This run uses the ASAP7 PDK with modified .lib files. The gates' delay, capacitance and power values were changed, so the results differ from those of the original ASAP7. The other PDK files (.lef, .gds, wire RC) are unchanged.

## src/rtl/pc_gen_unit_if.sv

```systemverilog
// Decode/WB <-> fetch PC generator bundle: control-flow operands in, SRAM address and link write out.
// Purely wiring; all timing lives in pc_gen_unit.
interface pc_gen_unit_if #(
  parameter int ADDR_W = 32
);
  logic              stall;
  logic              br_valid;
  logic [3:0]        br_type;
  logic [ADDR_W-1:0] inst_pc;
  logic [15:0]       b_offset;
  logic [25:0]       j_index;
  logic [31:0]       rdata1;
  logic [31:0]       rdata2;
  logic              exc_req;
  logic              eret_req;
  logic [ADDR_W-1:0] epc;
  logic [ADDR_W-1:0] next_pc;
  logic [ADDR_W-1:0] current_pc;
  logic              inst_sram_en;
  logic              redirect;
  logic              pending;
  logic              link_wen;
  logic [ADDR_W-1:0] link_addr;
  logic              addr_err;

  modport master (
    output stall, br_valid, br_type, inst_pc, b_offset, j_index, rdata1, rdata2,
           exc_req, eret_req, epc,
    input  next_pc, current_pc, inst_sram_en, redirect, pending, link_wen, link_addr, addr_err
  );

  modport slave (
    input  stall, br_valid, br_type, inst_pc, b_offset, j_index, rdata1, rdata2,
           exc_req, eret_req, epc,
    output next_pc, current_pc, inst_sram_en, redirect, pending, link_wen, link_addr, addr_err
  );
endinterface

```

## src/rtl/pc_gen_unit.sv

```systemverilog
// Fetch PC generator: resolves branches/jumps, exception/ERET redirects; next_pc is combinational,
// current_pc follows one edge later. A taken target seen under stall is parked until stall drops.
module pc_gen_unit #(
  parameter int                ADDR_W       = 32,
  parameter logic [ADDR_W-1:0] RESET_VECTOR = 'hbfc00000,
  parameter logic [ADDR_W-1:0] EXC_VECTOR   = 'hbfc00380
) (
  input  logic        clk,
  input  logic        resetn,
  pc_gen_unit_if.slave bus
);
  typedef enum logic {IDLE, PENDING} state_e;

  localparam logic [ADDR_W-1:0] FOUR  = 4;
  localparam logic [ADDR_W-1:0] EIGHT = 8;

  state_e            state_q;
  logic [ADDR_W-1:0] pc_q, pc_d, tgt_q;
  logic              redirect_q;

  logic              cond, is_link, idle, taken_now, pend_load, take_load, override_req, redir_sel;
  logic              rs_neg, rs_zero;
  logic [ADDR_W-1:0] pc4, br_tgt, j_tgt, tgt;

  assign rs_neg  = bus.rdata1[31];
  assign rs_zero = (bus.rdata1 == 32'd0);
  assign pc4     = bus.inst_pc + FOUR;
  assign br_tgt  = pc4 + {{(ADDR_W-18){bus.b_offset[15]}}, bus.b_offset, 2'b00};
  assign j_tgt   = {pc4[ADDR_W-1:28], bus.j_index, 2'b00};

  always_comb begin
    cond    = 1'b0;
    is_link = 1'b0;
    tgt     = br_tgt;
    case (bus.br_type)
      4'h0: cond = (bus.rdata1 != bus.rdata2);
      4'h1: cond = (bus.rdata1 == bus.rdata2);
      4'h2: cond = ~rs_neg;
      4'h3: cond = ~rs_neg & ~rs_zero;
      4'h4: cond = rs_neg | rs_zero;
      4'h5: cond = rs_neg;
      4'h6: begin cond = ~rs_neg; is_link = 1'b1; end
      4'h7: begin cond = rs_neg;  is_link = 1'b1; end
      4'h8: begin cond = 1'b1; tgt = j_tgt; end
      4'h9: begin cond = 1'b1; tgt = j_tgt; is_link = 1'b1; end
      4'hA: begin cond = 1'b1; tgt = bus.rdata1[ADDR_W-1:0]; end
      4'hB: begin cond = 1'b1; tgt = bus.rdata1[ADDR_W-1:0]; is_link = 1'b1; end
      default: ;
    endcase
  end

  assign idle         = (state_q == IDLE);
  assign taken_now    = bus.br_valid & cond & idle;
  assign override_req = bus.exc_req | bus.eret_req;
  assign pend_load    = ~idle & ~bus.stall;
  assign take_load    = taken_now & ~bus.stall;
  assign redir_sel    = resetn & (override_req | pend_load | take_load);

  always_comb begin
    if (!resetn)           pc_d = RESET_VECTOR;
    else if (bus.exc_req)  pc_d = EXC_VECTOR;
    else if (bus.eret_req) pc_d = bus.epc;
    else if (pend_load)    pc_d = tgt_q;
    else if (take_load)    pc_d = tgt;
    else if (bus.stall)    pc_d = pc_q;
    else                   pc_d = pc_q + FOUR;
  end

  // Redirects dominate: an exception or ERET drops both a parked and a fresh target.
  always_ff @(posedge clk) begin
    if (!resetn) begin
      state_q    <= IDLE;
      tgt_q      <= '0;
      pc_q       <= RESET_VECTOR;
      redirect_q <= 1'b0;
    end else begin
      pc_q       <= pc_d;
      redirect_q <= redir_sel;
      if (override_req) begin
        state_q <= IDLE;
      end else begin
        case (state_q)
          IDLE: if (taken_now && bus.stall) begin
            tgt_q   <= tgt;
            state_q <= PENDING;
          end
          PENDING: if (!bus.stall) state_q <= IDLE;
          default: state_q <= IDLE;
        endcase
      end
    end
  end

  assign bus.next_pc      = pc_d;
  assign bus.current_pc   = pc_q;
  assign bus.redirect     = redirect_q;
  assign bus.pending      = (state_q == PENDING);
  assign bus.inst_sram_en = ~resetn | ~bus.stall | override_req;
  assign bus.link_wen     = bus.br_valid & is_link & idle;
  assign bus.link_addr    = bus.inst_pc + EIGHT;
  assign bus.addr_err     = resetn & ~override_req &
                            ((pend_load & (tgt_q[1:0] != 2'b00)) |
                             (taken_now & (tgt[1:0] != 2'b00)));
endmodule

```

## src/flat_wrapper.sv

```systemverilog
// flat-port wrapper written by rule: the top's interface ports become plain ports
module pc_gen_unit_flat 
#(
  parameter int                ADDR_W       = 32,
  parameter logic [ADDR_W-1:0] RESET_VECTOR = 'hbfc00000,
  parameter logic [ADDR_W-1:0] EXC_VECTOR   = 'hbfc00380
)
  (clk, resetn, bus_stall, bus_br_valid, bus_br_type, bus_inst_pc, bus_b_offset, bus_j_index, bus_rdata1, bus_rdata2, bus_exc_req, bus_eret_req, bus_epc, bus_next_pc, bus_current_pc, bus_inst_sram_en, bus_redirect, bus_pending, bus_link_wen, bus_link_addr, bus_addr_err);
  pc_gen_unit_if #(.ADDR_W(ADDR_W)) bus_i ();
  input  logic clk;
  input  logic resetn;
  input wire logic [$bits(bus_i.stall)-1:0] bus_stall;
  input wire logic [$bits(bus_i.br_valid)-1:0] bus_br_valid;
  input wire logic [$bits(bus_i.br_type)-1:0] bus_br_type;
  input wire logic [$bits(bus_i.inst_pc)-1:0] bus_inst_pc;
  input wire logic [$bits(bus_i.b_offset)-1:0] bus_b_offset;
  input wire logic [$bits(bus_i.j_index)-1:0] bus_j_index;
  input wire logic [$bits(bus_i.rdata1)-1:0] bus_rdata1;
  input wire logic [$bits(bus_i.rdata2)-1:0] bus_rdata2;
  input wire logic [$bits(bus_i.exc_req)-1:0] bus_exc_req;
  input wire logic [$bits(bus_i.eret_req)-1:0] bus_eret_req;
  input wire logic [$bits(bus_i.epc)-1:0] bus_epc;
  output wire logic [$bits(bus_i.next_pc)-1:0] bus_next_pc;
  output wire logic [$bits(bus_i.current_pc)-1:0] bus_current_pc;
  output wire logic [$bits(bus_i.inst_sram_en)-1:0] bus_inst_sram_en;
  output wire logic [$bits(bus_i.redirect)-1:0] bus_redirect;
  output wire logic [$bits(bus_i.pending)-1:0] bus_pending;
  output wire logic [$bits(bus_i.link_wen)-1:0] bus_link_wen;
  output wire logic [$bits(bus_i.link_addr)-1:0] bus_link_addr;
  output wire logic [$bits(bus_i.addr_err)-1:0] bus_addr_err;
  assign bus_i.stall = bus_stall;
  assign bus_i.br_valid = bus_br_valid;
  assign bus_i.br_type = bus_br_type;
  assign bus_i.inst_pc = bus_inst_pc;
  assign bus_i.b_offset = bus_b_offset;
  assign bus_i.j_index = bus_j_index;
  assign bus_i.rdata1 = bus_rdata1;
  assign bus_i.rdata2 = bus_rdata2;
  assign bus_i.exc_req = bus_exc_req;
  assign bus_i.eret_req = bus_eret_req;
  assign bus_i.epc = bus_epc;
  assign bus_next_pc = bus_i.next_pc;
  assign bus_current_pc = bus_i.current_pc;
  assign bus_inst_sram_en = bus_i.inst_sram_en;
  assign bus_redirect = bus_i.redirect;
  assign bus_pending = bus_i.pending;
  assign bus_link_wen = bus_i.link_wen;
  assign bus_link_addr = bus_i.link_addr;
  assign bus_addr_err = bus_i.addr_err;
  pc_gen_unit #(.ADDR_W(ADDR_W), .RESET_VECTOR(RESET_VECTOR), .EXC_VECTOR(EXC_VECTOR)) u_core (.clk(clk), .resetn(resetn), .bus(bus_i));
endmodule
```

## config.mk

```make
export PLATFORM = asap7
export DESIGN_NAME = pc_gen_unit_flat
export DESIGN_NICKNAME = d
export VERILOG_FILES = /design/src/rtl/pc_gen_unit_if.sv /design/src/rtl/pc_gen_unit.sv /design/src/flat_wrapper.sv
export SDC_FILE = /design/constraint.sdc
export NUM_CORES = 1
export LEC_CHECK = 0
export BUFFER_PORTS_ARGS = -buffer_cell BUFx2_ASAP7_75t_R
export CORE_UTILIZATION = 27
export CORNER = TC
export DETAILED_ROUTE_END_ITERATION = 16
export REMOVE_ABC_BUFFERS = 1
export SETUP_SLACK_MARGIN = 2.0
export SLEW_MARGIN = 25
export SYNTH_ARGS = -nofsm -noshare
export SYNTH_HDL_FRONTEND = slang
export SYNTH_SLANG_ARGS = --single-unit
export TC_NLDM_LIB_FILES = /design/modified/asap7sc7p5t_AO_RVT_TT_nldm_211120.lib /design/modified/asap7sc7p5t_INVBUF_RVT_TT_nldm_220122.lib /design/modified/asap7sc7p5t_OA_RVT_TT_nldm_211120.lib /design/modified/asap7sc7p5t_SIMPLE_RVT_TT_nldm_211120.lib /design/modified/asap7sc7p5t_SEQ_RVT_TT_nldm_220123.lib
```

## constraint.sdc

```tcl
# times in ps, capacitances in fF
create_clock -name clk -period 940 [get_ports clk]
set_clock_uncertainty 20 [all_clocks]
set_input_delay 188 -clock clk [delete_from_list [all_inputs] [get_ports clk]]
set_output_delay 188 -clock clk [all_outputs]
set_load 10 [all_outputs]
```

## asap7_excerpts/config.mk

```make
# Some lines of asap7/config.mk
# The design's config.mk overrides what is set with ?=.
export DONT_USE_CELLS          = *x1p*_ASAP7* *xp*_ASAP7*
export DONT_USE_CELLS          += SDF* ICG*
export IO_PLACER_H             ?= M4
export IO_PLACER_V             ?= M5
export PLACE_DENSITY ?= 0.60
export MIN_ROUTING_LAYER       ?= M2
export MIN_CLK_ROUTING_LAYER   ?= M4
export MAX_ROUTING_LAYER       ?= M7
```

## asap7_excerpts/tech.lef

```lef
# Some lines of asap7/lef/asap7_tech_1x_201209.lef
LAYER M2
  TYPE ROUTING ;
  DIRECTION HORIZONTAL ;
  WIDTH 0.018 ;
  PITCH 0.045 0.036 ;
END M2
LAYER M3
  TYPE ROUTING ;
  DIRECTION VERTICAL ;
  PITCH 0.036 ;
  WIDTH 0.018 ;
END M3
LAYER M4
  TYPE ROUTING ;
  DIRECTION HORIZONTAL ;
  PITCH 0.048 ;
  WIDTH 0.024 ;
END M4
LAYER M5
  TYPE ROUTING ;
  DIRECTION VERTICAL ;
  PITCH 0.048 ;
  WIDTH 0.024 ;
END M5
LAYER M6
  TYPE ROUTING ;
  DIRECTION HORIZONTAL ;
  PITCH 0.064 ;
  WIDTH 0.032 ;
END M6
LAYER M7
  TYPE ROUTING ;
  DIRECTION VERTICAL ;
  PITCH 0.064 ;
  WIDTH 0.032 ;
  TYPE ROUTING ;
  DIRECTION VERTICAL ;
END M7
# Some lines of asap7/lef/asap7sc7p5t_28_R_1x_220121a.lef
SITE asap7sc7p5t
  CLASS CORE ;
  SIZE 0.054 BY 0.270 ;
END asap7sc7p5t
```

## asap7_excerpts/setRC.tcl

```tcl
# Some lines of asap7/setRC.tcl
# Resistance in kohm and capacitance in fF, per um of wire. Final timing uses extracted values instead.
set_layer_rc -layer M2 -resistance 4.62311E-02 -capacitance 1.84542E-01
set_layer_rc -layer M3 -resistance 3.63251E-02 -capacitance 1.53955E-01
set_layer_rc -layer M4 -resistance 2.03083E-02 -capacitance 1.89434E-01
set_layer_rc -layer M5 -resistance 1.93005E-02 -capacitance 1.71593E-01
set_layer_rc -layer M6 -resistance 1.18619E-02 -capacitance 1.76146E-01
set_layer_rc -layer M7 -resistance 1.25311E-02 -capacitance 1.47030E-01
set_wire_rc -signal -resistance 3.23151E-02 -capacitance 1.73323E-01
set_wire_rc -clock -resistance 5.13971E-02 -capacitance 1.44549E-01
```

## asap7_excerpts/modified/cells.lib

```liberty
/* modified .lib: these are not the original PDK's values */
/* An excerpt, not the whole library; the values are the modified ones that the flow read. It holds,
   for a selection of cell families, the type with the most instances after synthesis of run 1. It
   also covers part of the worst setup path after layout of run 1. Some of that path's arcs have
   their delay table, with only the index points near the path's slews and loads. Where several
   tables fit an arc's edges, the slowest sets its delay; tables that set no delay on this path are
   left out. The other tables are samples, cut to their first index points. All files have the units
   and conditions of the first. Everything else is left out. */
/* /design/modified/asap7sc7p5t_AO_RVT_TT_nldm_211120.lib (modified) */
library (asap7sc7p5t_AO_RVT_TT_nldm_211120) {
  delay_model : table_lookup;
  capacitive_load_unit (1,ff);
  leakage_power_unit : "1pW";
  time_unit : "1ps";
  voltage_unit : "1V";
  nom_voltage : 0.7;
  lu_table_template (delay_template_7x7_x1) {
    variable_1 : input_net_transition;
    variable_2 : total_output_net_capacitance;
  }
  cell (AO21x1_ASAP7_75t_R) {
    area : 0.08748;
    leakage_power () {
      value : 174.72;
    }
    pin (Y) {
      direction : output;
      function : "(A1 * A2) + (B)";
      max_capacitance : 46.08;
    }
    pin (A1) {
      direction : input;
      capacitance : 0.489302;
      rise_capacitance : 0.489302;
      fall_capacitance : 0.481782;
    }
    pin (A2) {
      direction : input;
      capacitance : 0.501618;
      rise_capacitance : 0.501618;
      fall_capacitance : 0.501257;
    }
    pin (B) {
      direction : input;
      capacitance : 0.502249;
      rise_capacitance : 0.496769;
      fall_capacitance : 0.502249;
    }
  }
  cell (AO221x1_ASAP7_75t_R) {
    area : 0.1458;
    pin (Y) {
      direction : output;
      function : "(A1 * A2) + (B1 * B2) + (C)";
      max_capacitance : 46.08;
      timing () {
        related_pin : "B1";
        timing_sense : positive_unate;
        timing_type : combinational;
        when : "(A1 * !A2 * B2 * !C)";
        cell_fall (delay_template_7x7_x1) {
          index_1 ("10, 20, 40");
          index_2 ("0.72, 1.44");
          values ( \
            "14.9136, 16.8118", \
            "16.3258, 18.2219", \
            "19.3949, 21.3205" \
          );
        }
      }
    }
    pin (A1) {
      direction : input;
      capacitance : 0.415281;
      rise_capacitance : 0.40913;
      fall_capacitance : 0.415281;
    }
    pin (A2) {
      direction : input;
      capacitance : 0.385093;
      rise_capacitance : 0.383145;
      fall_capacitance : 0.385093;
    }
    pin (B1) {
      direction : input;
      capacitance : 0.455696;
      rise_capacitance : 0.455528;
      fall_capacitance : 0.455696;
    }
    pin (B2) {
      direction : input;
      capacitance : 0.42676;
      rise_capacitance : 0.42676;
      fall_capacitance : 0.421876;
    }
    pin (C) {
      direction : input;
      capacitance : 0.423859;
      rise_capacitance : 0.418222;
      fall_capacitance : 0.423859;
    }
  }
}
/* /design/modified/asap7sc7p5t_INVBUF_RVT_TT_nldm_220122.lib (modified) */
library (asap7sc7p5t_INVBUF_RVT_TT_nldm_211120) {
  lu_table_template (delay_template_7x7_x1) {
    variable_1 : input_net_transition;
    variable_2 : total_output_net_capacitance;
  }
  cell (BUFx2_ASAP7_75t_R) {
    area : 0.0729;
    leakage_power () {
      value : 188.268;
    }
    pin (Y) {
      direction : output;
      function : "A";
      max_capacitance : 92.16;
      timing () {
        related_pin : "A";
        timing_sense : positive_unate;
        timing_type : combinational;
        cell_rise (delay_template_7x7_x1) {
          index_1 ("5, 10");
          index_2 ("5.76, 11.52, 23.04");
          values ( \
            "17.252, 24.7766, 39.6324", \
            "18.4476, 25.9275, 40.7668" \
          );
        }
      }
    }
    pin (A) {
      direction : input;
      capacitance : 0.673192;
      rise_capacitance : 0.673192;
      fall_capacitance : 0.67313;
    }
  }
  cell (INVx1_ASAP7_75t_R) {
    area : 0.04374;
    leakage_power () {
      value : 57.2979;
    }
    pin (Y) {
      direction : output;
      function : "!A";
      max_capacitance : 46.08;
      timing () {
        related_pin : "A";
        timing_sense : negative_unate;
        timing_type : combinational;
        cell_rise (delay_template_7x7_x1) {
          index_1 ("5, 10");
          index_2 ("0.72, 1.44, 2.88");
          values ( \
            "5.59479, 7.97141, 12.6162", \
            "7.04648, 9.40888, 14.0234" \
          );
        }
      }
    }
    pin (A) {
      direction : input;
      capacitance : 0.551736;
      rise_capacitance : 0.551736;
      fall_capacitance : 0.551486;
    }
  }
}
/* /design/modified/asap7sc7p5t_OA_RVT_TT_nldm_211120.lib (modified) */
library (asap7sc7p5t_OA_RVT_TT_nldm_211120) {
  lu_table_template (delay_template_7x7_x1) {
    variable_1 : input_net_transition;
    variable_2 : total_output_net_capacitance;
  }
  power_lut_template (power_template_7x7_x1) {
    variable_1 : input_transition_time;
    variable_2 : total_output_net_capacitance;
  }
  cell (OA211x2_ASAP7_75t_R) {
    area : 0.11664;
    leakage_power () {
      value : 312.139;
    }
    pin (Y) {
      direction : output;
      function : "(A1 * B * C) + (A2 * B * C)";
      max_capacitance : 92.16;
      timing () {
        related_pin : "A2";
        timing_sense : positive_unate;
        timing_type : combinational;
        cell_fall (delay_template_7x7_x1) {
          index_1 ("10, 20");
          index_2 ("1.44, 2.88, 5.76");
          values ( \
            "29.9272, 33.5295, 39.3035", \
            "32.5721, 36.1704, 41.9518" \
          );
        }
      }
      internal_power () {
        related_pin : "C";
        when : "(!A1 * A2 * B)";
        rise_power (power_template_7x7_x1) {
          index_1 ("5, 10, 20");
          index_2 ("1.44, 2.88, 5.76");
          values ( \
            "0.209819, 0.216711, 0.225516", \
            "0.207621, 0.214668, 0.224079", \
            "0.206056, 0.212563, 0.221407" \
          );
        }
      }
    }
    pin (A1) {
      direction : input;
      capacitance : 0.639401;
      rise_capacitance : 0.632891;
      fall_capacitance : 0.639401;
    }
    pin (A2) {
      direction : input;
      capacitance : 0.677149;
      rise_capacitance : 0.676813;
      fall_capacitance : 0.677149;
    }
    pin (B) {
      direction : input;
      capacitance : 0.515894;
      rise_capacitance : 0.515894;
      fall_capacitance : 0.507689;
    }
    pin (C) {
      direction : input;
      capacitance : 0.529835;
      rise_capacitance : 0.529835;
      fall_capacitance : 0.518571;
    }
  }
}
/* /design/modified/asap7sc7p5t_SIMPLE_RVT_TT_nldm_211120.lib (modified) */
library (asap7sc7p5t_SIMPLE_RVT_TT_nldm_211120) {
  lu_table_template (delay_template_7x7_x1) {
    variable_1 : input_net_transition;
    variable_2 : total_output_net_capacitance;
  }
  power_lut_template (power_template_7x7_x1) {
    variable_1 : input_transition_time;
    variable_2 : total_output_net_capacitance;
  }
  cell (AND3x1_ASAP7_75t_R) {
    area : 0.08748;
    leakage_power () {
      value : 124.942;
    }
    pin (Y) {
      direction : output;
      function : "(A * B * C)";
      max_capacitance : 46.08;
    }
    pin (A) {
      direction : input;
      capacitance : 0.536677;
      rise_capacitance : 0.536083;
      fall_capacitance : 0.536677;
    }
    pin (B) {
      direction : input;
      capacitance : 0.503244;
      rise_capacitance : 0.503244;
      fall_capacitance : 0.492402;
    }
    pin (C) {
      direction : input;
      capacitance : 0.502584;
      rise_capacitance : 0.502584;
      fall_capacitance : 0.490742;
    }
  }
  cell (AND4x1_ASAP7_75t_R) {
    area : 0.10206;
    pin (Y) {
      direction : output;
      function : "(A * B * C * D)";
      max_capacitance : 46.08;
      timing () {
        related_pin : "A";
        timing_sense : positive_unate;
        timing_type : combinational;
        cell_rise (delay_template_7x7_x1) {
          index_1 ("80, 160");
          index_2 ("0.72, 1.44");
          values ( \
            "33.6065, 36.9385", \
            "42.0445, 45.4312" \
          );
        }
      }
    }
    pin (A) {
      direction : input;
      capacitance : 0.541104;
      rise_capacitance : 0.540051;
      fall_capacitance : 0.541104;
    }
    pin (B) {
      direction : input;
      capacitance : 0.502794;
      rise_capacitance : 0.502794;
      fall_capacitance : 0.492464;
    }
    pin (C) {
      direction : input;
      capacitance : 0.499867;
      rise_capacitance : 0.499867;
      fall_capacitance : 0.487842;
    }
    pin (D) {
      direction : input;
      capacitance : 0.516679;
      rise_capacitance : 0.516679;
      fall_capacitance : 0.50487;
    }
  }
  cell (MAJx2_ASAP7_75t_R) {
    area : 0.13122;
    leakage_power () {
      value : 291.029;
    }
    pin (Y) {
      direction : output;
      function : "(A * B) + (A * C) + (B * C)";
      max_capacitance : 92.16;
      timing () {
        related_pin : "A";
        timing_sense : positive_unate;
        timing_type : combinational;
        cell_rise (delay_template_7x7_x1) {
          index_1 ("5, 10");
          index_2 ("1.44, 2.88");
          values ( \
            "17.4452, 20.5408", \
            "18.6327, 21.7222" \
          );
        }
      }
    }
    pin (A) {
      direction : input;
      capacitance : 0.681285;
      rise_capacitance : 0.68087;
      fall_capacitance : 0.681285;
    }
    pin (B) {
      direction : input;
      capacitance : 1.28559;
      rise_capacitance : 1.2754;
      fall_capacitance : 1.28559;
    }
    pin (C) {
      direction : input;
      capacitance : 1.09327;
      rise_capacitance : 1.09327;
      fall_capacitance : 1.09232;
    }
  }
  cell (NAND2x1_ASAP7_75t_R) {
    area : 0.08748;
    leakage_power () {
      value : 159.662;
    }
    pin (Y) {
      direction : output;
      function : "(!A) + (!B)";
      max_capacitance : 46.08;
      timing () {
        related_pin : "A";
        timing_sense : negative_unate;
        timing_type : combinational;
        cell_rise (delay_template_7x7_x1) {
          index_1 ("5, 10");
          index_2 ("0.72, 1.44, 2.88");
          values ( \
            "6.01872, 7.73795, 11.0912", \
            "7.01365, 8.78932, 12.1314" \
          );
        }
      }
    }
    pin (A) {
      direction : input;
      capacitance : 1.15851;
      rise_capacitance : 1.15851;
      fall_capacitance : 1.11615;
    }
    pin (B) {
      direction : input;
      capacitance : 1.15869;
      rise_capacitance : 1.15695;
      fall_capacitance : 1.15869;
    }
  }
  cell (NOR2x1_ASAP7_75t_R) {
    area : 0.08748;
    leakage_power () {
      value : 147.713;
    }
    pin (Y) {
      direction : output;
      function : "(!A * !B)";
      max_capacitance : 46.08;
      timing () {
        related_pin : "A";
        timing_sense : negative_unate;
        timing_type : combinational;
        cell_rise (delay_template_7x7_x1) {
          index_1 ("5, 10");
          index_2 ("0.72, 1.44");
          values ( \
            "6.64724, 8.65669", \
            "7.72415, 9.74946" \
          );
        }
      }
    }
    pin (A) {
      direction : input;
      capacitance : 0.881197;
      rise_capacitance : 0.848094;
      fall_capacitance : 0.881197;
    }
    pin (B) {
      direction : input;
      capacitance : 0.895118;
      rise_capacitance : 0.895118;
      fall_capacitance : 0.892945;
    }
  }
  cell (OR3x1_ASAP7_75t_R) {
    area : 0.08748;
    leakage_power () {
      value : 168.925;
    }
    pin (Y) {
      direction : output;
      function : "(A) + (B) + (C)";
      max_capacitance : 46.08;
    }
    pin (A) {
      direction : input;
      capacitance : 0.727556;
      rise_capacitance : 0.727556;
      fall_capacitance : 0.724977;
    }
    pin (B) {
      direction : input;
      capacitance : 0.680266;
      rise_capacitance : 0.666344;
      fall_capacitance : 0.680266;
    }
    pin (C) {
      direction : input;
      capacitance : 0.680618;
      rise_capacitance : 0.665397;
      fall_capacitance : 0.680618;
    }
  }
  cell (OR4x1_ASAP7_75t_R) {
    area : 0.10206;
    pin (Y) {
      direction : output;
      function : "(A) + (B) + (C) + (D)";
      max_capacitance : 46.08;
      timing () {
        related_pin : "C";
        timing_sense : positive_unate;
        timing_type : combinational;
        cell_fall (delay_template_7x7_x1) {
          index_1 ("5, 10");
          index_2 ("1.44, 2.88");
          values ( \
            "20.8192, 24.2596", \
            "21.3683, 24.8038" \
          );
        }
      }
    }
    pin (A) {
      direction : input;
      capacitance : 0.733295;
      rise_capacitance : 0.733295;
      fall_capacitance : 0.728773;
    }
    pin (B) {
      direction : input;
      capacitance : 0.678782;
      rise_capacitance : 0.665521;
      fall_capacitance : 0.678782;
    }
    pin (C) {
      direction : input;
      capacitance : 0.673766;
      rise_capacitance : 0.660546;
      fall_capacitance : 0.673766;
    }
    pin (D) {
      direction : input;
      capacitance : 0.697695;
      rise_capacitance : 0.682394;
      fall_capacitance : 0.697695;
    }
  }
  cell (XNOR2x2_ASAP7_75t_R) {
    area : 0.16038;
    leakage_power () {
      value : 257.825;
    }
    pin (Y) {
      direction : output;
      function : "(A * B) + (!A * !B)";
      max_capacitance : 92.16;
      internal_power () {
        related_pin : "B";
        when : "!A";
        rise_power (power_template_7x7_x1) {
          index_1 ("5, 10");
          index_2 ("1.44, 2.88");
          values ( \
            "0.489691, 0.497529", \
            "0.485732, 0.493245" \
          );
        }
      }
    }
    pin (A) {
      direction : input;
      capacitance : 1.17691;
      rise_capacitance : 1.17176;
      fall_capacitance : 1.17691;
    }
    pin (B) {
      direction : input;
      capacitance : 1.13782;
      rise_capacitance : 1.13782;
      fall_capacitance : 1.01128;
    }
  }
  cell (XOR2x2_ASAP7_75t_R) {
    area : 0.16038;
    pin (Y) {
      direction : output;
      function : "(A * !B) + (!A * B)";
      max_capacitance : 92.16;
      timing () {
        related_pin : "B";
        timing_sense : negative_unate;
        timing_type : combinational;
        when : "A";
        cell_fall (delay_template_7x7_x1) {
          index_1 ("40, 80");
          index_2 ("2.88, 5.76");
          values ( \
            "32.9637, 37.6712", \
            "37.1289, 41.8375" \
          );
        }
      }
    }
    pin (A) {
      direction : input;
      capacitance : 1.11421;
      rise_capacitance : 1.01537;
      fall_capacitance : 1.11421;
    }
    pin (B) {
      direction : input;
      capacitance : 1.17616;
      rise_capacitance : 1.17616;
      fall_capacitance : 1.16685;
    }
  }
}
/* /design/modified/asap7sc7p5t_SEQ_RVT_TT_nldm_220123.lib (modified) */
library (asap7sc7p5t_SEQ_RVT_TT_nldm_220123) {
  lu_table_template (delay_template_7x7) {
    variable_1 : input_net_transition;
    variable_2 : total_output_net_capacitance;
  }
  power_lut_template (passive_power_template_7x1) {
    variable_1 : input_transition_time;
  }
  cell (DFFHQNx1_ASAP7_75t_R) {
    area : 0.2916;
    leakage_power () {
      value : 250.413;
    }
    pin (QN) {
      direction : output;
      function : "IQN";
      max_capacitance : 46.08;
      timing () {
        related_pin : "CLK";
        timing_sense : non_unate;
        timing_type : rising_edge;
        cell_rise (delay_template_7x7) {
          index_1 ("5, 10");
          index_2 ("0.72, 1.44, 2.88");
          values ( \
            "30.4756, 33.643, 38.8017", \
            "31.5973, 34.7683, 39.9281" \
          );
        }
      }
    }
    pin (CLK) {
      direction : input;
      capacitance : 0.43201;
      rise_capacitance : 0.431765;
      fall_capacitance : 0.43201;
      internal_power () {
        when : "(!D * !QN)";
        fall_power (passive_power_template_7x1) {
          index_1 ("5, 10, 20");
          values ( \
            "0.52793, 0.524773, 0.519346" \
          );
        }
      }
    }
    pin (D) {
      direction : input;
      capacitance : 0.508528;
      rise_capacitance : 0.508528;
      fall_capacitance : 0.505692;
    }
    ff (IQN,IQNN) {
      clocked_on : "CLK";
      next_state : "!D";
    }
  }
}
```

(results with the modified .lib)
Word level (Yosys, flattened, before mapping)
Index checks and enable logic that the tools add are counted.
- register bits after elaboration: 66
- bits of input ports: 180
- output and inout bits: 101
- word-level logic and storage cells: 71
- add/subtract/negate cells: 4
- eq/ne operators: 13
- multiplexer cells: 12
- bitwise logic cells: 25
- reduce and logical (&&, ||, !) cells: 13
- operator list (kind ; number):
    2-to-1 mux 32 bit ; 6
    adder 32 x 3 -> 32 bit, second input constant ; 2
    case mux 32 bit (2 select lines) ; 1
    adder 32 bit ; 1
    adder 32 x 4 -> 32 bit, second input constant ; 1
    == test 32 bit ; 1
    logical NOT 32 bit ; 1
    inequality test 32 bit ; 1
    == test 4 x 3 -> 1 bit, second input constant ; 4
    == test 4 bit, second input constant ; 4
    AND 1 bit ; 12
    OR reduction 2 bit ; 5
    == test 4 x 2 -> 1 bit, second input constant ; 2
    OR reduction 4 bit ; 2
    OR 1 bit ; 7
    case mux 1 bit (7 select lines) ; 1
    inverter 1 bit ; 6
    == test 4 x 1 -> 1 bit, second input constant ; 1
    logical NOT 4 bit ; 1
    nonzero test 2 bit ; 2
    2-to-1 mux 1 bit ; 3
    AND reduction 3 bit ; 1
    case mux 1 bit (2 select lines) ; 1
    logical AND 1 bit ; 1

Longest topological paths before layout
Gate-level depths: netlist of run 1.
- word-level depth: 12
- depth in mapped cells: 15
- gate-level depth less buffers: 13

Worst setup path before layout of run 1
No wires, ideal clock.
- path type: input-to-output
- start: input bus_inst_pc[10]
- end: output bus_next_pc[27]
- arrival time: 508.5 ps
- data required time: 732.0 ps
- slack: 223.5 ps
- stages on the path: 14
- buffers on the path: 3
- path through: BUFx6f AND4x2 BUFx6f AND4x2 AND4x2 XNOR2x2 AND2x2 OA211x2 AO32x1 OR3x1 OR4x1 OA211x2 AO221x1 BUFx3
- word-level cells in the longest chain between the ends: 8
- ends and longest elaborated chain (element ; RTL line ; text):
    start, declared ; flat_wrapper.sv:15 ; input wire logic [$bits(bus_i.inst_pc)-1:0] bus_inst_pc;
    adder 32 x 3 -> 32 bit ; pc_gen_unit.sv:27 ; assign pc4 = bus.inst_pc + FOUR;
    adder 32 bit ; pc_gen_unit.sv:28 ; assign br_tgt = pc4 + {{(ADDR_W-18){bus.b_offset[15]}}, bus.b_offset, 2'b00};
    case mux 32 bit (2 select lines) ; pc_gen_unit.sv:35 ; case (bus.br_type)
    2-to-1 mux 32 bit ; pc_gen_unit.sv:64 ; else if (take_load) pc_d = tgt;
    2-to-1 mux 32 bit ; pc_gen_unit.sv:63 ; else if (pend_load) pc_d = tgt_q;
    2-to-1 mux 32 bit ; pc_gen_unit.sv:62 ; else if (bus.eret_req) pc_d = bus.epc;
    2-to-1 mux 32 bit ; pc_gen_unit.sv:61 ; else if (bus.exc_req) pc_d = EXC_VECTOR;
    2-to-1 mux 32 bit ; pc_gen_unit.sv:60 ; if (!resetn) pc_d = RESET_VECTOR;
    end, declared ; flat_wrapper.sv:23 ; output wire logic [$bits(bus_i.next_pc)-1:0] bus_next_pc;
Every way passes these cells.

Worst setup path after layout of run 1
- start: input bus_inst_pc[3]
- end: output bus_next_pc[27]
The elaborated chain is that of the path after synthesis.

Cells and area after synthesis of run 1, for the excerpt's cell types
- cells by type (cell type ; number ; area (um^2)):
    AO21x1 ; 96 ; 8.398
    AND3x1 ; 95 ; 8.311
    NAND2x1 ; 94 ; 8.223
    XNOR2x2 ; 90 ; 14.434
    INVx1 ; 90 ; 3.937
    OA211x2 ; 89 ; 10.381
    BUFx2 ; 81 ; 5.905
    DFFHQNx1 ; 66 ; 19.246
    OR3x1 ; 54 ; 4.724
    AND4x1 ; 41 ; 4.184
    XOR2x2 ; 29 ; 4.651
    NOR2x1 ; 25 ; 2.187
    AO221x1 ; 21 ; 3.062
    OR4x1 ; 20 ; 2.041
    MAJx2 ; 9 ; 1.181
    other types (32) ; 381 ; 46.408
    all cells ; 1281 ; 147.273

Slew, load and delay along the final worst setup path of run 1
Loads are pin plus wire capacitance. Wire resistance can move a delay away from a plain table lookup.
- path type: input-to-output
- arrival at the input port: 188.0 ps
- arc by arc (cell type ; arc ; edges ; wire delay to the input (ps) ; input transition (ps) ; load (fF) ; arc delay (ps) ; arrival at the output (ps)):
    BUFx2 ; A->Y ; rise->rise ; 0.0 ; 0.1 ; 11.79 ; 22.9 ; 211.0
    AND4x1 ; C->Y ; rise->rise ; 2.3 ; 38.9 ; 15.95 ; 75.8 ; 289.0
    AND4x1 ; A->Y ; rise->rise ; 5.9 ; 123.3 ; 0.85 ; 38.8 ; 333.7
    BUFx3 ; A->Y ; rise->rise ; 0.1 ; 13.9 ; 19.20 ; 26.0 ; 359.7
    XOR2x2 ; B->Y ; rise->fall ; 2.0 ; 43.0 ; 3.38 ; 34.0 ; 395.7
    OA211x2 ; A2->Y ; fall->fall ; 0.1 ; 17.3 ; 1.42 ; 31.8 ; 427.6
    OA211x2 ; A2->Y ; fall->fall ; 0.1 ; 13.9 ; 0.68 ; 29.0 ; 456.8
    AO221x1 ; C->Y ; fall->fall ; 0.1 ; 11.7 ; 0.76 ; 16.5 ; 473.3
    AO21x1 ; B->Y ; fall->fall ; 0.1 ; 7.4 ; 5.04 ; 19.0 ; 492.4
    AND4x2 ; C->Y ; fall->fall ; 1.0 ; 21.9 ; 0.86 ; 18.0 ; 511.4
    OR4x1 ; C->Y ; fall->fall ; 0.1 ; 5.9 ; 1.47 ; 20.9 ; 532.5
    OA211x2 ; A2->Y ; fall->fall ; 0.1 ; 11.0 ; 1.28 ; 29.8 ; 562.4
    AO221x1 ; B1->Y ; fall->fall ; 0.2 ; 14.3 ; 0.68 ; 15.4 ; 577.9
    BUFx2 ; A->Y ; fall->fall ; 0.0 ; 7.1 ; 10.76 ; 21.3 ; 599.2
- arrival time: 602.3 ps
- data required time: 732.0 ps
- slack: 129.7 ps

(results with the modified .lib)
==> impl_results.md, run 1 <==
* Largest family of logic cells by synthesized area: simple AND/OR/NAND/NOR gates
* Hold buffers post-CTS at 0
* Seq/Total Area, Yosys at 0.131
* R2R depth at 11
* M3 Resource Use GR at 0.169
* Nets at 1,658
* Lkg Pwr at 196 nW
* I/O pin count at 281
* Number of routed nets with antenna violations at 0
* Most frequent cells after synthesis: 96 x AO21x1, 95 x AND3x1, 94 x NAND2x1, 90 x INVx1, 90 x XNOR2x2
* DRC Markers at 0
* Switching power share of the total at 0.391
* FF-to-FF setup slack at 613 ps
* Fraction of registers with async set/reset at 0
* Clk buf depth at 2
* Busiest grt layer: M2
* Worst Hold Depth at 1
* Register area at 19.2 µm²
* Number of max-cap violations at 0
* Non-filler cells, final at 1,654
* Peak supply drop at 0.000954 V
* Count of pins over their slew limit at 0
* Crit path DAT at 602 ps
* Psw at 0.141 mW
* N_diodes at 0
* Largest net degree at the start of global routing at 55
* Chip width at 25.4 µm
* M3 WL at 2230 µm
* Via count at 13,613
* DP HPWL at 4180 µm
* DR WL/cell at 3.07 µm
* Adder-cell share of the synthesized area at 0.00941
* Area of the core at 542 µm²
* Normalized max-slew margin at 0.306
* Synth Area per Inst at 0.115 µm²
* RSZ-0062 raised after global routing: no
* Hold Path Class: reg -> reg
* Fill count at 2,584
* TritonCTS clock tree: built
* Hold_ws at 13.7 ps
* TNS Setup at 0 ps
* GRT overflow at 0
* Synth Register Bits at 66
* Synth unique cells at 47
* Count leader, synth: AO21x1
* First-pass GRT wire length at 7250 µm
* Syn-to-layout area delta at 13.6%
* Internal at 0.219 mW
* Placed insts at 1,638
* Initial Util at 0.272
* Clk sink count at 66
* Skew-Pair Late Insertion Delay at 36 ps
* Area occupied by multi-input gates at 116 µm²
* Iteration-0 DRC Markers at 355
* Gr usage total at 0.0916
* M4 Resource Use GR at 0.0337
* Area leader, netlist: DFFHQNx1
* DR WL M4 at 633 µm
* GP Congestion at 0.583
* Post-route clock period utilization at 0.862
* Crit Reg-Reg Endpoint: u_core.bus.current_pc[26]
* Synth area leaders: DFFHQNx1 13%, XNOR2x2 9.8%, OA211x2 7.0%
* Fraction of layout cells with a size suffix above 1 at 0.486
* CTS Buf Count at 9
* Buffers added on ports at 280
* Logic gate share of total power at 0.537
* Nature of the critical path startpoint: input port
* Row count at 86
* Ys flop type: DFFHQNx1
* Total chip power at 0.360 mW
* Worst-margin pin slew at 222 ps
* Worst endpoint required time at 732 ps
* PwrDens at 2150 nW/µm²
* Sequential fraction of design power at 0.236
* Post-synthesis simple-gate area fraction at 0.330
* CTS root buffer: BUFx8
* Synth warn at 1
* Die Y at 25.4 µm
* Hold Vio Cnt, Final at 0
* # resized after CTS at 0
* HP Start: u_core.tgt_q[2]
* Status: completed
* Peak Freq at 1230 MHz
* Worst-path clk slew at 12 ps
* Cell area after synthesis at 147 µm²
* Clock power share at 0.227
* WS Path Type: in -> out
* Post-CTS Setup Repair Bufs at 0
* Area share of the largest cell type after synthesis at 0.131
* CP Max Fanout at 20
* Crit path time final at 810 ps
* Total Wirelength at 5090 µm
* Wl on M2 at 1960 µm
* Cells after Synth at 1,281
* Xor-xnor portion of the synthesized cell area at 0.141
* Setup violators final at 0
* H-tree Lvls at 3
* Hold Path Sink: u_core.tgt_q[2]
* RR Startpoint: u_core.bus.current_pc[4]
* M2 Use GR at 0.215
* Compound-gate portion of the synthesized area at 0.306
* Drt first pass iters at 6
* Vias in the first global route at 11,989
* Critical path endpoint category: output port
* DR vias/cell at 8.23
* Die ar. at 643 µm²
cell families (layout without fill, tap and decap cells):
group | Yosys count | after routing
flops | 66 | 66
fa+ha+maj | 10 | 10
compound gates | 375 | 375
buf+inv | 191 | 392
simple gates | 510 | 510
xor+xnor | 129 | 129
per-stage QoR:
stage	setup slack, ps	util	cell area [µm²]
floorplan	162	-	139
global placement	140	0.305	165
detailed placement	135	0.305	165
CTS	135	0.309	167
global route	119	0.309	167
finish	130	0.309	167
routing by layer:
metal | vias up | share of wire
M1 | 5046 | -
M2 | 7409 | 0.38
M3 | 985 | 0.44
M4 | 173 | 0.12
M5 | 0 | 0.051
M6 | 0 | 0
M7 | - | 0
final cells by class:
| cell class | instances | area share |
|---|---|---|
| timing repair buffer | 284 | 0.124 |
| sequential | 66 | 0.115 |
| clock inverter | 5 | 0.00261 |
| inverter | 92 | 0.0242 |
| multi-input combinational | 1024 | 0.693 |
| tap | 172 | 0.0300 |
| clock buffer | 11 | 0.0108 |
worst max-delay path by stage:
stage / startpoint / endpoint / slack (ps) / cells after the start
after floorplan: bus_inst_pc[6] / bus_next_pc[27] / 162 / 11
after global placement: bus_inst_pc[3] / bus_next_pc[27] / 140 / 14
after detailed placement: bus_inst_pc[3] / bus_next_pc[27] / 135 / 14
after CTS: bus_inst_pc[3] / bus_next_pc[27] / 135 / 14
after global routing: bus_inst_pc[3] / bus_next_pc[27] / 119 / 14
final: bus_inst_pc[3] / bus_next_pc[27] / 130 / 14
sequential cells by signal (all words and copies together) (netlist names):
name,cells
u_core.tgt_q,32
u_core.bus.current_pc,32
u_core.bus.redirect,1
u_core.bus.pending,1
worst max-delay path, cell delays in order:
cell,delay [ps]
BUFx2,23
AND4x1,76
AND4x1,39
BUFx3,26
XOR2x2,34
OA211x2,32
OA211x2,29
AO221x1,17
AO21x1,19
AND4x2,18
OR4x1,21
OA211x2,30
AO221x1,15
BUFx2,21
power groups by stage:
stage	clock network (mW)	logic (mW)	registers, mW
after floorplan	0	0.140	0.0861
after global placement	0	0.193	0.0866
after detailed placement	0	0.194	0.0866
after CTS	0.0819	0.194	0.0849
after global routing	0.0845	0.201	0.0851
final	0.0817	0.194	0.0849
cell usage in the layout, fill, tap and decap left out, drive strengths merged, types with 10 or more instances in the layout:
cell type	Yosys	routed
AND4	50	50
OR4	21	21
AOI21	37	37
OR3	54	54
BUF	99	295
NAND2	94	94
AND3	96	96
OA21	36	36
AO211	10	10
DFFHQN	66	66
AO32	24	24
OA211	89	89
AND5	16	16
AOI211	10	10
AO221	21	21
AND2	87	87
XNOR2	98	98
OAI21	19	19
NOR2	25	25
AO21	96	96
NAND3	21	21
XOR2	31	31
INV	92	97
OR2	33	33
Power figures use the tool's default switching activity.
==> run 2, diff against run 1 <==
Clock period 940 ps to 700 ps, I/O delays scaled along.
(results with the modified .lib)
==> run 2 against run 1 <==
  * Critical path depth fell by 1
  * Worst hold slack better by 0.47 ps
  * Design area up 0.92%
  * Non-clock buffer count is 16 higher
  * Wire length is 0.49% higher
  * Flip-flop and latch count did not move
  * Die area is the same
  * Core utilization rose by 0.28 points
==> impl_results.md, run 2 (same netlist as run 1, synthesis figures left out) <==
* Status: completed
* Hold Path Class: reg -> reg
* Row count at 86 (unchanged)
* Post-route clock period utilization at 0.962
* Peak Freq at 1480 MHz
* Buffers added on ports at 280 (unchanged)
* M3 WL at 2250 µm (+0.49%)
* Clk buf depth at 2 (unchanged)
* GP Congestion at 0.586 (+0.52%)
* Normalized max-slew margin at 0.462 (+0.156)
* Hold Vio Cnt, Final at 0 (unchanged)
* WS Path Type: in -> out
* RSZ-0062 raised after global routing: no
* Chip width at 25.4 µm (unchanged)
* Clk sink count at 66 (unchanged)
* Fraction of layout cells with a size suffix above 1 at 0.490 (+0.00416)
* PwrDens at 2870 nW/µm² (+33%)
* Setup violators final at 0 (unchanged)
* Hold_ws at 14.2 ps (+0.471 ps)
* Lkg Pwr at 200 nW (+1.9%)
* Hold buffers post-CTS at 0 (unchanged)
* Fill count at 2,668 (+3.3%)
* Wl on M2 at 1940 µm (-0.97%)
* GRT overflow at 0 (unchanged)
* DR WL M4 at 643 µm (+1.6%)
* First-pass GRT wire length at 7240 µm (-0.18%)
* Pre-CTS WS at 29.2 ps (-106 ps)
* TNS Setup at 0 ps (unchanged)
* Count of pins over their slew limit at 0 (unchanged)
* Crit path setup slack, layout at 26.3 ps (-103 ps)
* Gr usage total at 0.0914 (-0.000177)
* Worst endpoint required time at 540 ps (-192 ps)
* H-tree Lvls at 3 (unchanged)
* Crit path time final at 674 ps
* Nets at 1,674 (+0.97%)
* Via count at 13,718 (+0.77%)
* Syn-to-layout area delta at 14.7%
* R2R depth at 11 (unchanged)
* Die Y at 25.4 µm (unchanged)
* Number of routed nets with antenna violations at 0 (unchanged)
* N_diodes at 0 (unchanged)
* Post-CTS Setup Repair Bufs at 0 (unchanged)
* Number of max-cap violations at 0 (unchanged)
* Worst-margin pin slew at 172 ps (-50.0 ps)
* Nature of the critical path startpoint: input port
* # resized after CTS at 0 (unchanged)
* Most frequent cells in the layout: 280 x BUFx2, 96 x AO21x1, 95 x AND3x1
* Initial Util at 0.272 (unchanged)
* Largest net degree at the start of global routing at 45 (-18%)
* Drt first pass iters at 4 (-2)
* Area of the core at 542 µm² (unchanged)
* Worst-path clk slew at 11 ps (about the same)
* Register area at 19.2 µm² (unchanged)
* Peak supply drop at 0.00145 V (+52%)
* Vias in the first global route at 12,074 (+0.71%)
* Non-filler cells, final at 1,670 (+0.97%)
* Total Wirelength at 5110 µm (+0.49%)
* DR vias/cell at 8.21 (-0.19%)
* Skew-Pair Late Insertion Delay at 36 ps (about the same)
* DR WL/cell at 3.06 µm (-0.47%)
* Crit path DAT at 514 ps (-89 ps)
* Critical path endpoint category: output port
* I/O pin count at 281 (unchanged)
* CP Max Fanout at 22 (+10%)
* CTS root buffer: BUFx8
* DRC Markers at 0 (unchanged)
* Placed insts at 1,654 (+0.98%)
* Die ar. at 643 µm² (unchanged)
* DP HPWL at 4250 µm (+1.6%)
* Worst Hold Depth at 1 (unchanged)
* Leading cell type in the layout, fill and taps excluded: BUFx2
* TritonCTS clock tree: built
* Iteration-0 DRC Markers at 366 (+3.1%)
* Area occupied by multi-input gates at 116 µm² (unchanged)
* CTS Buf Count at 9 (unchanged)
-- run 2: changes by cell type in the layout (fill, tap and decap cells not counted), sizes merged --
cell  delta
BUF     +17
INV      -1
-- run 2: metrics by stage --
stage / area (µm²) / total power [mW] / utilization
after floorplan: 139 / 0.303 / -
after global placement: 167 / 0.377 / 0.308
after detailed placement: 167 / 0.378 / 0.308
after CTS: 169 / 0.485 / 0.312
after global routing: 169 / 0.498 / 0.312
final: 169 / 0.484 / 0.312
-- run 2: worst paths after layout --
kind | startpoint | to | slack (ps)
min reg2reg | u_core.tgt_q[2] | u_core.tgt_q[2] | 14
max | bus_inst_pc[2] | bus_next_pc[16] | 26
min | u_core.tgt_q[2] | u_core.tgt_q[2] | 14
max reg2reg | u_core.bus.current_pc[4] | u_core.bus.current_pc[26] | 375
-- run 2: worst max-delay path, cell delays in order --
cell	delay, ps
BUFx2	28
AND4x1	34
XNOR2x1	27
XOR2x2	30
OA211x2	38
OA211x2	30
OR4x1	26
AO21x1	14
XOR2x2	27
OA211x2	30
OA211x2	34
OA21x2	23
BUFx2	23
-- run 2: area by class of cell --
class                      count  share of cell area
clock buffer                  12              0.0114
sequential                    66               0.114
inverter                      92              0.0240
tap                          172              0.0297
clock inverter                 4             0.00164
multi-input combinational   1024               0.687
timing repair buffer         300               0.132
-- run 2: report_power, final --
group | internal [mW] | leakage [nW] | switching (mW)
Combinational | 0.123 | 180 | 0.139
Sequential | 0.109 | 15.9 | 0.00492
Clock | 0.0643 | 3.85 | 0.0441
Total | 0.296 | 200 | 0.188
-- run 2: routing by layer --
| metal | GRT usage | vias to the layer above |
|---|---|---|
| M7 | 0 | - |
| M6 | 0 | 0 |
| M5 | 0.0327 | 6 |
| M4 | 0.0362 | 190 |
| M3 | 0.170 | 1045 |
| M2 | 0.209 | 7401 |
| M1 | - | 5076 |
==> run 3, diff against run 2 <==
Settings changed: CORE_UTILIZATION 27 to 25.
(results with the modified .lib)
==> run 3 against run 2 <==
  * Design area about the same
  * Global-route usage down 0.38 points
  * Critical path type unchanged
  * Combinational power about the same
  * Register-to-register slack about the same
  * Core utilization down 2.1 points
  * Worst setup slack better by 4.0 ps
  * Final cell count up 0.30%
  * Largest cell class unchanged
  * Total power down 0.60%
==> impl_results.md, run 3 (same netlist as run 1, synthesis figures left out) <==
* PwrDens at 2850 nW/µm² (-0.57%)
* DR vias/cell at 8.17 (-0.48%)
* WS Path Type: in -> out
* Initial Util at 0.253 (-0.0185)
* Total chip power at 0.481 mW (-0.60%)
* Crit path setup slack, layout at 30.2 ps (+3.95 ps)
* Pre-CTS WS at 38.1 ps (+8.88 ps)
* Nets at 1,673 (-0.060%)
* Gr usage total at 0.0877 (-0.00378)
* Hold Vio Cnt, Final at 0 (unchanged)
* Setup violators final at 0 (unchanged)
* Row count at 89 (+3.5%)
* CP max-delay cell: AND4x2
* CTS Buf Count at 9 (unchanged)
* Via count at 13,693 (-0.18%)
* Peak Freq at 1490 MHz (+0.59%)
* Number of routed nets with antenna violations at 0 (unchanged)
* Non-filler cells, final at 1,675 (+0.30%)
* GRT overflow at 0 (unchanged)
* Chip width at 26.3 µm (+3.6%)
* Fill count at 2,727 (+2.2%)
* RSZ-0062 raised after global routing: no
* TNS Setup at 0 ps (unchanged)
* DRC Markers at 0 (unchanged)
* Drt first pass iters at 5 (+1)
* DR WL M4 at 634 µm (-1.4%)
* GP Congestion at 0.574 (-1.9%)
* Wl on M2 at 2010 µm (+3.9%)
* Syn-to-layout area delta at 14.6% (about the same)
* Placed insts at 1,659 (+0.30%)
* Skew-Pair Late Insertion Delay at 36 ps (about the same)
* # resized after CTS at 0 (unchanged)
* M3 WL at 2290 µm (+2.1%)
* Worst-margin pin slew at 163 ps (-8.88 ps)
* Status: completed
* Hold buffers post-CTS at 0 (unchanged)
* DP HPWL at 4410 µm (+3.7%)
* I/O pin count at 281 (unchanged)
* CP Max Fanout at 19 (-14%)
* Slowest stage delay, CP at 49 ps (+11 ps)
* Hold Path Class: reg -> reg
* N_diodes at 0 (unchanged)
* Buffers added on ports at 280 (unchanged)
* First-pass GRT wire length at 7400 µm (+2.2%)
* Leading cell type in the layout, fill and taps excluded: BUFx2
* Worst endpoint required time at 540 ps (about the same)
* Fraction of layout cells with a size suffix above 1 at 0.490 (about the same)
* Post-route clock period utilization at 0.957 (-0.00565)
* Clk buf depth at 2 (unchanged)
* H-tree Lvls at 3 (unchanged)
* Post-CTS Setup Repair Bufs at 0 (unchanged)
* DR WL/cell at 3.16 µm (+3.3%)
* Peak supply drop at 0.00113 V (-22%)
* Clk sink count at 66 (unchanged)
* Critical path endpoint category: output port
* Worst-path clk slew at 11 ps (about the same)
* Iteration-0 DRC Markers at 360 (-1.6%)
* Cell Chain, Critical Path: BUFx2 > AND5x2 > BUFx6f > AND4x2 > AO31x2 > NAND2x1 > XNOR2x1 > OA211x2 > AO32x1 > OR3x1 > OR4x1 > OA211x2 > AO221x1 > BUFx2
* Normalized max-slew margin at 0.490 (+0.0277)
* TritonCTS clock tree: built
* Crit path time final at 670 ps (-3.95 ps)
* Area of the core at 581 µm² (+7.3%)
* Number of max-cap violations at 0 (unchanged)
* Die ar. at 690 µm² (+7.4%)
* Count of pins over their slew limit at 0 (unchanged)
* Die Y at 26.3 µm (+3.6%)
* Crit path DAT at 510 ps (-4 ps)
* Nature of the critical path startpoint: input port
* Lkg Pwr at 199 nW (-0.33%)
* Total Wirelength at 5300 µm (+3.6%)
* CTS root buffer: BUFx8
* Most frequent cells in the layout: 280 x BUFx2, 96 x AO21x1, 95 x AND3x1
* Vias in the first global route at 12,056 (-0.15%)
* Largest net degree at the start of global routing at 55 (+22%)
[run 3: cell types whose count changed in the layout (fill, tap and decap cells not counted)]
cell,before,now
INVx5,1,2
BUFx6f,3,2
INVx1,92,91
INVx3,0,3
BUFx4f,3,0
[run 3: power breakdown]
group	switching, mW	internal, mW	leakage, nW	total, mW
Sequential	0.00499	0.109	15.9	0.114
Clock	0.0470	0.0579	3.65	0.105
Combinational	0.140	0.123	180	0.262
Total	0.192	0.290	199	0.481
[run 3: routing by layer]
layer / vias to the layer above / track usage / part of all wire
M5: 4 / 0.0379 / 0.066
M2: 7376 / 0.203 / 0.38
M4: 190 / 0.0305 / 0.12
M1: 5074 / - / -
M6: 0 / 0 / 0.00057
M3: 1049 / 0.159 / 0.43
M7: - / 0 / 0
[run 3: cell type report]
| class | instances | area [µm²] | area share |
|---|---|---|---|
| Inverter | 92 | 4.05 | 0.0240 |
| Multi-Input combinational cell | 1024 | 116 | 0.687 |
| Clock buffer | 9 | 1.57 | 0.00933 |
| Timing Repair Buffer | 299 | 22.2 | 0.131 |
| Sequential cell | 66 | 19.2 | 0.114 |
| Tap cell | 178 | 5.19 | 0.0307 |
| Clock inverter | 7 | 0.554 | 0.00328 |
[run 3: through the flow]
| step | util | hold slack, ps | cell area [µm²] |
|---|---|---|---|
| 2_1_floorplan | - | 12.2 | 139 |
| 3_3_place_gp | 0.287 | 13.3 | 167 |
| 3_5_place_dp | 0.287 | 13.0 | 167 |
| 4_1_cts | 0.290 | 13.6 | 169 |
| 5_1_grt | 0.290 | 14.6 | 169 |
| 6_report | 0.290 | 13.3 | 169 |
[run 3: critical path: cells and delay by family]
family,cells,cell delay [ps]
buffers and inverters,3,61
xor gates and xnor gates,1,23
and+or+nand+nor,5,135
AOI/OAI and AO/OA,5,131
[run 3: worst paths after layout]
path / from / to / slack, ps / cells after the start
worst max-delay path: bus_inst_pc[3] / bus_next_pc[27] / 30 / 14
worst min-delay path: u_core.tgt_q[2] / u_core.tgt_q[2] / 13 / 1
worst max register to register: u_core.bus.current_pc[2] / u_core.bus.current_pc[26] / 376 / 11
worst min register to register: u_core.tgt_q[2] / u_core.tgt_q[2] / 13 / 1
